### config.mk
export PLATFORM = asap7
export DESIGN_NAME = multicycle_adder_flat
export DESIGN_NICKNAME = d
export VERILOG_FILES = /design/src/rtl/multicycle_adder_pkg.sv /design/src/rtl/multicycle_adder_if.sv /design/src/rtl/multicycle_adder_slice_adder.sv /design/src/rtl/multicycle_adder.sv /design/src/flat_wrapper.sv
export SDC_FILE = /design/constraint.sdc
export NUM_CORES = 1
export LEC_CHECK = 0
export BUFFER_PORTS_ARGS = -buffer_cell BUFx2_ASAP7_75t_R
export CORE_UTILIZATION = 51
export CORNER = TC
export DETAILED_ROUTE_END_ITERATION = 10
export GPL_TIMING_DRIVEN = 0
export MAX_ROUTING_LAYER = M5
export PLACE_DENSITY = 0.78
export SYNTH_ARGS = -nofsm -noshare
export SYNTH_HDL_FRONTEND = slang
export SYNTH_SLANG_ARGS = --single-unit
### constraint.sdc
# times in ps, capacitances in fF
create_clock -name clk -period 280 [get_ports clk]
set_input_delay 28 -clock clk [delete_from_list [all_inputs] [get_ports clk]]
set_output_delay 28 -clock clk [all_outputs]
set_load 1 [all_outputs]
### src/rtl/multicycle_adder_pkg.sv
// Shared definitions for the multi-cycle adder: FSM state encoding and a
// ceiling-log2 helper used to size the slice index counter.
package multicycle_adder_pkg;

  typedef enum logic [1:0] {
    ST_IDLE = 2'b00,
    ST_RUN  = 2'b01,
    ST_DONE = 2'b10
  } state_e;

  // Ceiling log2 with a floor of 1, so a single-slice adder still gets a
  // one-bit counter instead of a zero-width vector.
  function automatic int clog2_min1(input int value);
    int result;
    result = 0;
    for (int i = 0; i < 31; i++) begin
      if ((32'sd1 <<< i) < value) begin
        result = i + 1;
      end
    end
    return (result < 1) ? 1 : result;
  endfunction

endpackage

### src/rtl/multicycle_adder_if.sv
// Handshake and operand/result bus of the multi-cycle adder.
// The master drives requests and operands; the slave (the adder) returns
// status, result and flags.
interface multicycle_adder_if #(
  parameter int WIDTH = 32
);
  logic             start;
  logic [WIDTH-1:0] in_1;
  logic [WIDTH-1:0] in_2;
  logic             c_in;
  logic             sub;
  logic             busy;
  logic             done;
  logic [WIDTH-1:0] sum;
  logic             c_out;
  logic             overflow;

  modport master (
    output start, in_1, in_2, c_in, sub,
    input  busy, done, sum, c_out, overflow
  );

  modport slave (
    input  start, in_1, in_2, c_in, sub,
    output busy, done, sum, c_out, overflow
  );
endinterface

### src/rtl/multicycle_adder_slice_adder.sv
// SLICE-bit combinational ripple adder. Besides the carry out it exposes the
// carry into its own MSB so the top level can derive signed overflow from
// the most significant slice.
module slice_adder #(
  parameter int SLICE = 4
) (
  input  logic [SLICE-1:0] a,
  input  logic [SLICE-1:0] b,
  input  logic             c_in,
  output logic [SLICE-1:0] s,
  output logic             c_out,
  output logic             c_msb
);

  logic carry_s;

  // Ripple through the low bits, capture the carry entering the MSB, then finish the MSB
  always_comb begin
    carry_s = c_in;
    s       = '0;
    for (int i = 0; i < SLICE - 1; i++) begin
      s[i]    = a[i] ^ b[i] ^ carry_s;
      carry_s = (a[i] & b[i]) | (a[i] & carry_s) | (b[i] & carry_s);
    end
    c_msb          = carry_s;
    s[SLICE-1]     = a[SLICE-1] ^ b[SLICE-1] ^ carry_s;
    c_out          = (a[SLICE-1] & b[SLICE-1]) | (a[SLICE-1] & carry_s) | (b[SLICE-1] & carry_s);
  end

endmodule

### src/rtl/multicycle_adder.sv
// Sequential adder/subtractor: one SLICE-bit chunk is added per clock through
// a single slice adder, so a WIDTH-bit operation takes WIDTH/SLICE cycles.
// Operands are held in shift registers whose low slice feeds the adder; the
// carry between slices lives in a flop. Subtraction is A + ~B + 1.
module multicycle_adder
  import multicycle_adder_pkg::*;
#(
  parameter int WIDTH = 32,
  parameter int SLICE = 4
) (
  input logic               clk,
  input logic               rst,
  multicycle_adder_if.slave bus
);

  localparam int N  = WIDTH / SLICE;
  localparam int CW = clog2_min1(N);
  localparam int OW = clog2_min1(WIDTH);
  localparam logic [CW-1:0] LAST_IDX = CW'(N - 1);

  state_e           state_r;
  state_e           state_nx_s;
  logic             load_s;
  logic             step_s;
  logic             last_s;

  logic [WIDTH-1:0] a_r;
  logic [WIDTH-1:0] b_r;
  logic             carry_r;
  logic [CW-1:0]    idx_r;
  logic [OW-1:0]    ofs_s;

  logic [WIDTH-1:0] sum_r;
  logic             c_out_r;
  logic             overflow_r;
  logic             busy_r;
  logic             done_r;

  logic [SLICE-1:0] slice_sum_s;
  logic             slice_cout_s;
  logic             slice_cmsb_s;

  slice_adder #(.SLICE(SLICE)) u_slice (
    .a     (a_r[SLICE-1:0]),
    .b     (b_r[SLICE-1:0]),
    .c_in  (carry_r),
    .s     (slice_sum_s),
    .c_out (slice_cout_s),
    .c_msb (slice_cmsb_s)
  );

  assign last_s = (idx_r == LAST_IDX);
  assign ofs_s  = OW'(idx_r) * OW'(SLICE);

  // Next-state and control decode: accept in IDLE/DONE, step every RUN cycle
  always_comb begin
    state_nx_s = state_r;
    load_s     = 1'b0;
    step_s     = 1'b0;
    case (state_r)
      ST_IDLE: begin
        if (bus.start) begin
          load_s     = 1'b1;
          state_nx_s = ST_RUN;
        end else begin
          state_nx_s = ST_IDLE;
        end
      end
      ST_RUN: begin
        step_s = 1'b1;
        if (last_s) begin
          state_nx_s = ST_DONE;
        end else begin
          state_nx_s = ST_RUN;
        end
      end
      ST_DONE: begin
        if (bus.start) begin
          load_s     = 1'b1;
          state_nx_s = ST_RUN;
        end else begin
          state_nx_s = ST_IDLE;
        end
      end
      default: begin
        state_nx_s = ST_IDLE;
      end
    endcase
  end

  // FSM state register
  always_ff @(posedge clk) begin
    if (rst) begin
      state_r <= ST_IDLE;
    end else begin
      state_r <= state_nx_s;
    end
  end

  // Operand shift registers, inter-slice carry and slice index
  always_ff @(posedge clk) begin
    if (rst) begin
      a_r     <= '0;
      b_r     <= '0;
      carry_r <= 1'b0;
      idx_r   <= '0;
    end else if (load_s) begin
      a_r     <= bus.in_1;
      b_r     <= bus.sub ? ~bus.in_2 : bus.in_2;
      carry_r <= bus.sub ? 1'b1 : bus.c_in;
      idx_r   <= '0;
    end else if (step_s) begin
      a_r     <= a_r >> SLICE;
      b_r     <= b_r >> SLICE;
      carry_r <= slice_cout_s;
      idx_r   <= last_s ? '0 : idx_r + CW'(1);
    end
  end

  // Result slice write-back; flags are latched only on the final slice
  always_ff @(posedge clk) begin
    if (rst) begin
      sum_r      <= '0;
      c_out_r    <= 1'b0;
      overflow_r <= 1'b0;
    end else if (step_s) begin
      sum_r[ofs_s +: SLICE] <= slice_sum_s;
      if (last_s) begin
        c_out_r    <= slice_cout_s;
        overflow_r <= slice_cmsb_s ^ slice_cout_s;
      end
    end
  end

  // Registered status outputs follow the state being entered
  always_ff @(posedge clk) begin
    if (rst) begin
      busy_r <= 1'b0;
      done_r <= 1'b0;
    end else begin
      busy_r <= (state_nx_s == ST_RUN);
      done_r <= (state_nx_s == ST_DONE);
    end
  end

  assign bus.busy     = busy_r;
  assign bus.done     = done_r;
  assign bus.sum      = sum_r;
  assign bus.c_out    = c_out_r;
  assign bus.overflow = overflow_r;

endmodule

### src/flat_wrapper.sv
// flat-port wrapper written by rule: the top's interface ports become plain ports
module multicycle_adder_flat import multicycle_adder_pkg::*;
#(
  parameter int WIDTH = 32,
  parameter int SLICE = 4
)
  (clk, rst, bus_start, bus_in_1, bus_in_2, bus_c_in, bus_sub, bus_busy, bus_done, bus_sum, bus_c_out, bus_overflow);
  multicycle_adder_if #(.WIDTH(WIDTH)) bus_i ();
  input logic clk;
  input logic rst;
  input wire logic [$bits(bus_i.start)-1:0] bus_start;
  input wire logic [$bits(bus_i.in_1)-1:0] bus_in_1;
  input wire logic [$bits(bus_i.in_2)-1:0] bus_in_2;
  input wire logic [$bits(bus_i.c_in)-1:0] bus_c_in;
  input wire logic [$bits(bus_i.sub)-1:0] bus_sub;
  output wire logic [$bits(bus_i.busy)-1:0] bus_busy;
  output wire logic [$bits(bus_i.done)-1:0] bus_done;
  output wire logic [$bits(bus_i.sum)-1:0] bus_sum;
  output wire logic [$bits(bus_i.c_out)-1:0] bus_c_out;
  output wire logic [$bits(bus_i.overflow)-1:0] bus_overflow;
  assign bus_i.start = bus_start;
  assign bus_i.in_1 = bus_in_1;
  assign bus_i.in_2 = bus_in_2;
  assign bus_i.c_in = bus_c_in;
  assign bus_i.sub = bus_sub;
  assign bus_busy = bus_i.busy;
  assign bus_done = bus_i.done;
  assign bus_sum = bus_i.sum;
  assign bus_c_out = bus_i.c_out;
  assign bus_overflow = bus_i.overflow;
  multicycle_adder #(.WIDTH(WIDTH), .SLICE(SLICE)) u_core (.clk(clk), .rst(rst), .bus(bus_i));
endmodule
Word-level counts from Yosys, hierarchy flattened
Cells that the tools add are included.
- output and inout port bits: 36
- register bits: 106
- input bits: 69
- reduce and logical (&&, ||, !) cells: 5
- add/subtract/negate cells: 2
- muxes and demuxes: 16
- equal/unequal tests: 5
- bitwise logic cells: 30
- shift operators: 2
- operators with widths (kind ; count):
    $mux 32 ; 5
    $bwmux 32 ; 1
    $not 32->32 ; 1
    $shift 4x7->32 const A ; 1
    $shiftx 4x7->32 ; 1
    $and 1x1->1 ; 12
    $xor 1x1->1 ; 9
    $or 1x1->1 ; 8
    $mux 1 ; 7
    $neg 5->7 ; 1
    $eq 2x1->1 const B ; 2
    $eq 2x2->1 const B ; 2
    $pmux 2 s2 ; 1
    $reduce_or 2->1 ; 2
    $add 3x1->3 const B ; 1
    $eq 3x3->1 const B ; 1
    $mux 3 ; 1
    $logic_not 2->1 ; 1
    $mux 2 ; 1
    $reduce_and 2->1 ; 1
    $reduce_bool 2->1 ; 1

Longest topological paths before layout
Gate-level depths: netlist of the first run.
- depth in word-level cells: 14
- mapped depth: 7
- gate-level depth less buffers: 7

By module
From an unflattened synthesis of the first run, not the netlist that was laid out.
- cell total of the unflattened synthesis: 549
- area, all modules: 74.766 µm²
- by module, submodules not included (module ; area each (µm²) ; cells each ; times used ; seq. area each (µm²)):
    multicycle_adder ; 73.367 ; 537 ; 1 ; 30.326
    slice_adder ; 1.400 ; 12 ; 1 ; 0.000

Least setup slack after synthesis of the first run
Ideal clock, no wire load.
- path type: register -> register
- start: reg u_core.b_r[0]
- end: reg u_core.sum_r[27] (netlist: u_core.bus.sum[27])
- arrival time: 301.5 ps
- setup slack: -39.6 ps
- stages on the path, launching flop included: 8
- setup time: 18.1 ps
- data required time: 261.9 ps
- buffers on the path: 0
- period minus slack after synthesis: 319.6 ps
- cell sequence: DFFHQNx1 FAx1 FAx1 FAx1 INVx1 FAx1 AND2x2 AO21x2
- word-level cells in the longest chain between the ends: 12
- elaborated cells on any way between the ends: 19
- those cells by class: shift (1); mux (1); bitwise (17)
- ends and longest elaborated chain (element ; RTL line ; RTL):
    start, declared ; multicycle_adder.sv:28 ; logic [WIDTH-1:0] b_r;
    start signal, assigned ; multicycle_adder.sv:109 ; b_r <= bus.sub ? ~bus.in_2 : bus.in_2;
    start signal, assigned ; multicycle_adder.sv:114 ; b_r <= b_r >> SLICE;
    $and 1x1->1 ; multicycle_adder_slice_adder.sv:23 ; carry_s = (a[i] & b[i]) | (a[i] & carry_s) | (b[i] & carry_s);
    $or 1x1->1 (2 in series) ; multicycle_adder_slice_adder.sv:23 ;
    $and 1x1->1 ; multicycle_adder_slice_adder.sv:23 ;
    $or 1x1->1 (2 in series) ; multicycle_adder_slice_adder.sv:23 ;
    $and 1x1->1 ; multicycle_adder_slice_adder.sv:23 ;
    $or 1x1->1 (2 in series) ; multicycle_adder_slice_adder.sv:23 ;
    $xor 1x1->1 ; multicycle_adder_slice_adder.sv:26 ; s[SLICE-1] = a[SLICE-1] ^ b[SLICE-1] ^ carry_s;
    $shiftx 4x7->32 (*) ; multicycle_adder.sv:127 ; sum_r[ofs_s +: SLICE] <= slice_sum_s;
    $bwmux 32 (*) ; multicycle_adder.sv:127 ;
    end signal, assigned by index ; multicycle_adder.sv:127 ;
    end, declared ; multicycle_adder.sv:33 ; logic [WIDTH-1:0] sum_r;
Every way passes the cells marked *; elsewhere a longest branch is shown, timed or not.
A chain may end at the register's enable or synchronous reset.

Worst setup path in the final report of the first run
Same ends and word-level chain as after synthesis.

==> results.ini, run 1 <==
[status]
outcome=complete, but fails checks
violations=negative setup slack

[logic_synthesis]
netlist_instances=520
synth-simple-area-share_pct=18.9
ys_types=38
syn_area_per_cell_um2=0.143
synth_compound_area_share_pct=23.3
synth.top_cell.area_share_pct=40.9
ys_top_cells_by_area=DFFHQNx1 (41%), NAND2x1 (6.6%), XNOR2x2 (6.1%)
ys_seq_area_share_pct=40.9
ys_warn_count=1
synth_fp_nets=593
synth_xor_area_share_pct=7.13
syn_area_um2=74.2
synthAdderAreaFrac_pct=1.10
synth_comb_area_leader=compound AO/OA/AOI/OAI gates
yosys.area.top_type=DFFHQNx1
synth_top_flop_cell=DFFHQNx1
synth-seq-cells=104
synth-async-reset-ratio_pct=0

[finish]
layout_commonest_cell=BUFx2
final_cell_mix=BUFx2 (158), DFFHQNx1 (104), NAND2x1 (56)
area_growth_pct=19.8
final_area_um2=88.9
fillerInstances=689
drive_above_1_share_pct=45.1
nets=745
diodes=0
instances_no_fill=765

[worst_setup_path]
worst_path_most_repeated_cell=FAx1
cp_slowest_cell=DFFHQNx1
crit_chain=FAx1 -> FAx1 -> FAx1 -> INVx1 -> FAx1 -> BUFx3 -> AND2x4 -> AO21x2
worstPathMaxFanout=4
r2r_end=u_core.bus.sum[27]$_SDFFE_PP0P_
cp-end-kind=flip-flop
required_ps=345
ff2ff_setup_slack_ps=-57
critPathArrivalTime_ps=401
critPathMaxStageDelay_ps=66
r2r-start=u_core.b_r[0]$_SDFFE_PP0P_
worstSetupStartpointType=flip-flop
reg2reg_depth=8
timing.critical_path.from=u_core.b_r[0]$_SDFFE_PP0P_
crit_type=reg -> reg

[run]
cap_violations=0

[placement]
hpwl_um=1100
placed_cells=710
place_area_um2=84.2
dp_slack_ps=-74.7
gp_congestion=0.571
port_buffers=102

[pwr]
swShare_pct=27.9
powerDensity_nw_per_um2=10600
max-vdd-ir-drop_v=0.00374
combPwrFrac_pct=21.9
switchingPower_uw=262
p_int_uw=676
leakage_uw=0.0766
pwr-share-clk_pct=24.7
p_seq_share_pct=53.3

[floorplanning]
dieArea_um2=198
start_util_pct=52.1
core_um2=142
io_pins=105
die_w_um=14.1
dieHeight_um=14.1
rows=44

[timing]
rsz0062_at_grt=yes
final-setup-viol-count=11
period_share_pct=120
tightest_slew_ps=87.3
worst_slack_ps=-56.5
slew_headroom_pct=72.7
clock_skew_ps=4.52
maxSlewViolCount=0
finalHoldViolations=0
clock.fmax_mhz=2970
min_period_ps=337

[drt]
dr.pass1.iters=4
via_count=5187
postRouteAntennaNets=0
wl_per_cell_um=1.86
route.detailed.drc=0
finalWirelength_um=1430
vias_per_cell=6.78
drtIter0Drc=159

[cts]
cts_buffers=9
clockBufferDepth=2
cts_tree=done
root_buffer=BUFx4
clk_pin_slew_ps=29
clk_latency_ps=67
cts.sinks=104
h-tree-depth=3

[global_route]
overflow=0
grt_pass1_vias=5034
grt_pass1_wl_um=2310
grt_max_degree=16
grt_util_all_layers_pct=11.8

[hold_path]
worstHoldStart=bus_in_1[7]
min_path_type=in -> reg
hold_path_depth=4
hold_end=u_core.a_r[7]$_SDFFE_PP0P_

==> registers in the layout, summed over array words and instances (netlist names) <==
| signal | cells |
|---|---|
| u_core.a_r | 32 |
| u_core.b_r | 32 |
| u_core.bus.sum | 32 |
| u_core.idx_r | 3 |
| u_core.bus.c_out | 1 |
| u_core.bus.done | 1 |
| u_core.bus.overflow | 1 |
| u_core.carry_r | 1 |
| u_core.state_r | 1 |
==> cell usage after synthesis (2+ instances only) <==
library cell / n
BUFx4f: 4
INVx2: 2
OA21x2: 18
AO22x2: 6
BUFx6f: 7
OAI21x1: 16
BUFx3: 8
DFFHQNx1: 104
AND5x2: 3
FAx1: 4
AND2x2: 26
NAND2x1: 56
OR4x1: 4
AO21x2: 4
INVx1: 44
NOR2x1: 15
XOR2x2: 5
AO221x1: 28
AND3x1: 5
AO32x1: 24
OR3x1: 16
AOI21x1: 28
AO21x1: 15
XNOR2x2: 28
AND5x1: 3
BUFx2: 21
NOR3x1: 9
OA211x2: 7
==> final cells by class <==
type | count | area (um^2) | area share (%)
clock buffer | 14 | 1.46 | 1.64
sequential | 104 | 30.3 | 34.1
buffer | 43 | 4.27 | 4.81
clock inverter | 2 | 0.146 | 0.164
tap | 88 | 2.57 | 2.89
multi-input combinational | 325 | 37.5 | 42.2
inverter | 48 | 2.23 | 2.51
timing repair buffer | 141 | 10.4 | 11.7
==> stage by stage <==
step	setup TNS [ps]	hold slack [ps]	power (uW)	utilization, %
final	-455	7.07	939	62.4
after global routing	-671	1.60	967	62.4
after CTS	-470	0.310	938	62.1
after detailed placement	-680	52.3	711	59.1
after global placement	-580	51.9	709	59.1
after floorplan	-258	46.5	672	-
==> worst max-delay path: cells and delay by family (launching register included) <==
kind	cells	cell delay, ps
fa+ha+maj	4	173
flops	1	66
buf+inv	2	48
compound gates	1	23
simple gates	1	22
==> power by group through the flow <==
stage | clock, uW | combinational (uW) | sequential (uW)
3_5_place_dp | 0 | 192 | 520
6_report | 232 | 206 | 501
2_1_floorplan | 0 | 155 | 517
5_1_grt | 249 | 216 | 502
4_1_cts | 234 | 203 | 501
3_3_place_gp | 0 | 190 | 519
==> kinds of logic (layout without fill, tap and decap cells) <==
family          count (synthesis)  count (layout)
fa+ha+maj                       4               4
xor+xnor                       33              33
compound gates                146             146
simple gates                  142             142
flops                         104             104
buf+inv                        91             248
==> timing repair <==
| item | in CTS | in global routing |
|---|---|---|
| endpoints found under the setup margin | 18 | 18 |
| endpoints found under the hold margin | 30 | 2 |
| setup buffers | 4 | 3 |
| hold buffers | 30 | 2 |
| pin swaps | 9 | 4 |
| resized for setup | 1 | 1 |
==> worst max-delay path by stage <==
stage	depth (start not counted)	slack, ps	to
after detailed placement	7	-75	u_core.bus.sum[27]$_SDFFE_PP0P_
after global placement	7	-68	u_core.bus.sum[27]$_SDFFE_PP0P_
after floorplan	7	-37	u_core.bus.sum[27]$_SDFFE_PP0P_
after global routing	8	-74	u_core.bus.sum[27]$_SDFFE_PP0P_
after CTS	8	-59	u_core.bus.sum[27]$_SDFFE_PP0P_
final	8	-57	u_core.bus.sum[27]$_SDFFE_PP0P_
==> metal layers <==
metal / global-route usage [%] / vias to the layer above / wire length [um]
M7: - / - / 0
M6: - / 0 / 0
M5: 3.13 / 0 / 67
M4: 3.36 / 62 / 131
M3: 18.2 / 294 / 692
M2: 19.8 / 2740 / 535
M1: - / 2091 / -
No activity file was read; power rests on OpenSTA's default activity.
==> run 2: changes to the inputs <==
- CORE_ASPECT_RATIO: default -> 2
==> run 2 against run 1 <==
The run still ends with negative setup slack unresolved. Setup slack better by 0.35 ps. Combinational power about the same. Fmax grew 0.10%. Via count up 0.64%. Critical path type unchanged.
==> results.ini, run 2 (synthesis gave the netlist of run 1 again) <==
[status]
outcome=complete, but fails checks
violations=negative setup slack

[finish]
diodes=0  ; unchanged
fin_util_pct=63.7  ; +1.3 points
nets=744  ; -0.13%
area_growth_pct=21.9
final_area_um2=90.4  ; +1.8%
seq_area_um2=30.3  ; unchanged
multiInputGateArea_um2=37.5  ; unchanged
layout_commonest_cell=BUFx2
final_cell_mix=BUFx2 (158), DFFHQNx1 (104), NAND2x1 (56)
drive_above_1_share_pct=45.0  ; -0.081 points
fillerInstances=733  ; +6.4%

[cts]
cts_buffers=9  ; unchanged
cts.sinks=104  ; unchanged
clk_pin_slew_ps=31  ; +2 ps
cts_tree=done
clockBufferDepth=2  ; unchanged
h-tree-depth=3  ; unchanged
root_buffer=BUFx4
clk_latency_ps=67  ; about the same

[timing]
worst_slack_ps=-56.2  ; +0.349 ps
clock_skew_ps=4.79  ; +0.267 ps
clock.fmax_mhz=2970  ; +0.10%
tightest_slew_ps=92.5  ; +5.27 ps
rsz0062_at_grt=yes
final-setup-viol-count=10  ; -1
min_period_ps=336  ; -0.349 ps
slew_headroom_pct=71.1  ; -1.6 points
period_share_pct=120  ; -0.12 points
finalHoldViolations=0  ; unchanged
maxSlewViolCount=0  ; unchanged

[drt]
drtIter0Drc=88  ; -45%
dr.pass1.iters=5  ; +1
m3RoutedLength_um=841  ; +22%
via_count=5220  ; +0.64%
vias_per_cell=6.53  ; -3.8%
routedLengthm2_um=489  ; -8.6%
postRouteAntennaNets=0  ; unchanged
wl_m4_um=89  ; -32%
route.detailed.drc=0  ; unchanged
finalWirelength_um=1510  ; +5.6%
wl_per_cell_um=1.88  ; +0.99%

[worst_setup_path]
worstPathMaxFanout=4  ; unchanged
crit_type=reg -> reg
worstSetupStartpointType=flip-flop
critPathArrivalTime_ps=401  ; about the same
cp-end-kind=flip-flop
required_ps=345  ; about the same

[floorplanning]
rows=62  ; +41%
dieHeight_um=19.1  ; +36%
core_um2=142  ; -0.35%
start_util_pct=52.3  ; +0.18 points
die_w_um=10.5  ; -25%
dieArea_um2=201  ; +1.5%
io_pins=105  ; unchanged

[placement]
place_area_um2=85.2  ; +1.2%
hpwl_um=1210  ; +10%
port_buffers=102  ; unchanged
gp_congestion=0.623  ; +9.1%

[run]
cap_violations=0  ; unchanged

[hold_path]
min_path_type=in -> reg

[global_route]
grt_util_all_layers_pct=12.2  ; +0.40 points
overflow=0  ; unchanged
grt_pass1_vias=5194  ; +3.2%
grt_max_degree=17  ; +1
grt_pass1_wl_um=2430  ; +5.2%

[pwr]
powerDensity_nw_per_um2=11000  ; +4.6%
leakage_uw=0.0774  ; +1.1%
max-vdd-ir-drop_v=0.00456  ; +22%
total_power_uw=999  ; +6.5%

## run 2: cell types whose count changed in the layout (fill, tap and decap cells not counted), sizes merged
cell,delta
BUF,-1
## run 2: power breakdown
group / internal (uW) / leakage, uW / switching (uW)
logic: 106 / 0.0512 / 101
clock network: 144 / 0.00294 / 147
registers: 477 / 0.0232 / 23.3
## run 2: final cells by class
type                       count  share of cell area (%)
multi-input combinational    325                    41.5
tap                          124                    4.00
clock inverter                 2                   0.210
sequential                   104                    33.5
clock buffer                  14                    2.23
timing repair buffer         140                    11.4
buffer                        43                    4.72
inverter                      48                    2.47
## run 2: critical path, cell delays in order (launching register included)
cell,delay [ps]
DFFHQNx1,66
FAx1,39
FAx1,35
FAx1,36
INVx1,20
FAx1,64
BUFx3,28
AND2x4,22
AO21x2,23
## run 2: final timing paths
| kind | start | to | slack (ps) | cells after the start |
|---|---|---|---|---|
| min | bus_in_1[7] | u_core.a_r[7]$_SDFFE_PP0P_ | 6 | 4 |
| max reg2reg | u_core.b_r[0]$_SDFFE_PP0P_ | u_core.bus.sum[27]$_SDFFE_PP0P_ | -56 | 8 |
| min reg2reg | u_core.b_r[5]$_SDFFE_PP0P_ | u_core.b_r[5]$_SDFFE_PP0P_ | 51 | 1 |
| max | u_core.b_r[0]$_SDFFE_PP0P_ | u_core.bus.sum[27]$_SDFFE_PP0P_ | -56 | 8 |
## run 2: per-stage QoR
stage | TNS [ps] | worst slack [ps] | hold slack (ps) | instances
after floorplan | -258 | -37.3 | 46.5 | 520
final | -462 | -56.2 | 6.35 | 800
after global routing | -600 | -67.8 | 4.09 | 800
after global placement | -820 | -79.1 | 51.8 | 746
after detailed placement | -857 | -80.1 | 52.3 | 746
after CTS | -463 | -56.7 | 0.223 | 797
## run 2: routing by layer
layer	vias to the layer above	GRT usage, %	share of wire (%)
M2	2785	17.2	32
M3	272	21.7	56
M1	2089	-	-
M7	-	-	0
M6	0	-	0
M4	74	2.23	5.9
M5	0	4.01	5.6
## run 2: timing repair
action	4_1_cts	5_1_grt
setup buffers	5	1
hold endpoints to repair	30	2
hold buffers	30	2
pin swaps	9	4
resized for setup	1	1
setup endpoints to repair	19	18
==> run 3: changes to the inputs <==
- ABC_AREA: default -> 1
- CORE_UTILIZATION: 51 -> 52
==> run 3 against run 2 <==
The run still ends with negative setup slack unresolved. Cell count is 25% higher. Power is 9.9% higher. Combinational power is 37% higher. Critical endpoint is now u_core.bus.sum[7]$_SDFFE_PP0P_. Largest cell class unchanged.
==> results.ini, run 3 <==
[finish]
final_area_um2=108  ; +20%
area_growth_pct=21.2
instances_no_fill=997  ; +25%
diodes=0  ; unchanged
layout_commonest_cell=BUFx2
nets=929  ; +25%
final_cell_mix=BUFx2 (192), DFFHQNx1 (104), AOI21x1 (95)
drive_above_1_share_pct=33.6  ; -11 points

[timing]
tightest_slew_ps=77.6  ; -15.0 ps
finalHoldViolations=0  ; unchanged
final-setup-viol-count=15  ; +5
rsz0062_at_grt=yes
clock_skew_ps=4.91  ; +0.119 ps
maxSlewViolCount=0  ; unchanged
fin_setup_tns_ps=-439  ; +22.9 ps
worst_slack_ps=-48.8  ; +7.41 ps
min_period_ps=329  ; -7.41 ps
slew_headroom_pct=75.8  ; +4.7 points
period_share_pct=117  ; -2.6 points
clock.fmax_mhz=3040  ; +2.3%

[logic_synthesis]
synth_compound_area_share_pct=27.6  ; +4.3 points
synth_comb_area_leader=compound AO/OA/AOI/OAI gates
synth-simple-area-share_pct=22.2  ; +3.3 points
syn_area_um2=89.2  ; +20%
ys_types=28  ; -26%
ys_seq_area_share_pct=34.0  ; -6.9 points
yosysMostFrequentCell=DFFHQNx1
synth.top_cell.area_share_pct=34.0  ; -6.9 points
synthAdderAreaFrac_pct=0.915  ; -0.19 points
ys_top_cells_by_area=DFFHQNx1 (34%), AOI21x1 (12%), OAI21x1 (9.9%)
synth_top_flop_cell=DFFHQNx1
synth-async-reset-ratio_pct=0  ; unchanged
synth_xor_area_share_pct=5.39  ; -1.7 points
synthTopCellsByCount=DFFHQNx1 (104), AOI21x1 (95), INVx1 (76), OAI21x1 (76), NOR2x1 (43)
syn_area_per_cell_um2=0.130  ; -9.0%
netlist_instances=687  ; +32%
ys_warn_count=1  ; unchanged
synth-seq-cells=104  ; unchanged
synth_fp_nets=760  ; +28%
yosys.area.top_type=DFFHQNx1

[drt]
postRouteAntennaNets=0  ; unchanged
wl_per_cell_um=1.77  ; -6.1%
via_count=6211  ; +19%
dr.pass1.iters=3  ; -2
route.detailed.drc=0  ; unchanged
drtIter0Drc=104  ; +18%
finalWirelength_um=1760  ; +17%
vias_per_cell=6.23  ; -4.5%

[cts]
cts_tree=done
clk_pin_slew_ps=32  ; about the same
clockBufferDepth=2  ; unchanged
h-tree-depth=3  ; unchanged
cts.sinks=104  ; unchanged
cts_buffers=9  ; unchanged
clk_latency_ps=68  ; about the same
root_buffer=BUFx4

[global_route]
grt_max_degree=18  ; +1
grt_pass1_vias=6417  ; +24%
grt_util_all_layers_pct=12.6  ; +0.32 points
grt_pass1_wl_um=2910  ; +20%
overflow=0  ; unchanged

[placement]
hpwl_um=1440  ; +19%
place_area_um2=101  ; +18%
placed_cells=926  ; +24%
port_buffers=103  ; +0.98%
gp_congestion=0.605  ; -2.8%
dp_slack_ps=-69.2  ; +10.9 ps

[pwr]
max-vdd-ir-drop_v=0.00453  ; -0.54%
total_power_uw=1100  ; +9.9%
powerDensity_nw_per_um2=10200  ; -8.1%
leakage_uw=0.0887  ; +15%

[floorplanning]
io_pins=105  ; unchanged
start_util_pct=52.6  ; +0.35 points
dieHeight_um=20.5  ; +7.7%
die_w_um=11.3  ; +7.0%
core_um2=170  ; +19%
rows=68  ; +9.7%
dieArea_um2=231  ; +15%

[run]
cap_violations=0  ; unchanged

[status]
violations=negative setup slack
outcome=complete, but fails checks

[worst_setup_path]
critPathArrivalTime_ps=381  ; -20 ps
worstPathMaxFanout=8  ; +4
worstSetupStartpointType=flip-flop
crit_type=reg -> reg
required_ps=333  ; -13 ps
cp-end-kind=flip-flop

[hold_path]
min_path_type=in -> reg

[run 3: changes by cell type after synthesis, moves of 16 or more]
| cell | before | now |
|---|---|---|
| AOI21x1 | 28 | 95 |
| OAI21x1 | 16 | 76 |
| NAND3x1 | 0 | 34 |
| INVx1 | 44 | 76 |
| AO221x1 | 28 | 0 |
| NOR2x1 | 15 | 43 |
| AND3x1 | 5 | 30 |
| AO32x1 | 24 | 0 |
| XNOR2x2 | 28 | 4 |
| AND2x2 | 26 | 5 |
| XOR2x2 | 5 | 26 |
| NAND2x1 | 56 | 36 |
| AO21x1 | 15 | 34 |
| BUFx2 | 21 | 37 |
[run 3: path summary, 6_finish.rpt]
check             slack [ps]                               to  cells past startpoint                             from
setup / recovery         -49   u_core.bus.sum[7]$_SDFFE_PP0P_                      8      u_core.carry_r$_SDFFE_PP0P_
setup reg to reg         -49   u_core.bus.sum[7]$_SDFFE_PP0P_                      8      u_core.carry_r$_SDFFE_PP0P_
hold reg to reg           62  u_core.bus.sum[19]$_SDFFE_PP0P_                      3  u_core.bus.sum[19]$_SDFFE_PP0P_
hold / removal             2      u_core.b_r[21]$_SDFFE_PP0P_                      4                     bus_in_2[21]
[run 3: timing repair]
item	in CTS	in global routing
pin swaps	11	7
setup buffers	2	0
hold buffers	44	9
resized for setup	4	4
endpoints found under the hold margin	40	9
endpoints found under the setup margin	19	24
[run 3: per-layer routing]
metal	global-route usage, %	up-vias	routed length [um]
M1	-	2578	-
M2	16.7	3350	540
M3	23.9	214	1070
M4	2.07	69	89
M5	3.14	0	61
M6	-	0	0
M7	-	-	0
[run 3: cell type report]
cell class	instances	area, um^2
fill	875	61.4
multi-input combinational	443	50.6
sequential	104	30.3
timing repair buffer	158	11.5
buffer	60	5.35
tap	136	3.97
inverter	80	3.59
clock buffer	13	2.30
clock inverter	3	0.467
[run 3: worst max-delay path, stage by stage (launching register included)]
cell and delay, ps:
DFFHQNx1 67, FAx1 33, FAx1 38, FAx1 33
INVx1 21, FAx1 48, BUFx5 40, NAND3x1 15
AOI21x1 14
[run 3: per-stage QoR]
step	util, %	hold WS (ps)
after floorplan	-	34.3
after global placement	59.4	55.1
after detailed placement	59.4	55.2
after CTS	63.2	0.263
after global routing	63.8	0.123
final	63.8	2.15
[run 3: cell families after synthesis]
logic type	Yosys count
buffers and inverters	140
xor gates and xnor gates	30
AOI/OAI and AO/OA	219
adders and majority gates	4
and+or+nand+nor	190
DFF	104
[run 3: where the power goes]
group	internal (uW)	switching, uW	total (uW)
logic	117	168	285
clock network	174	153	327
registers	472	14.6	486
total	762	336	1100
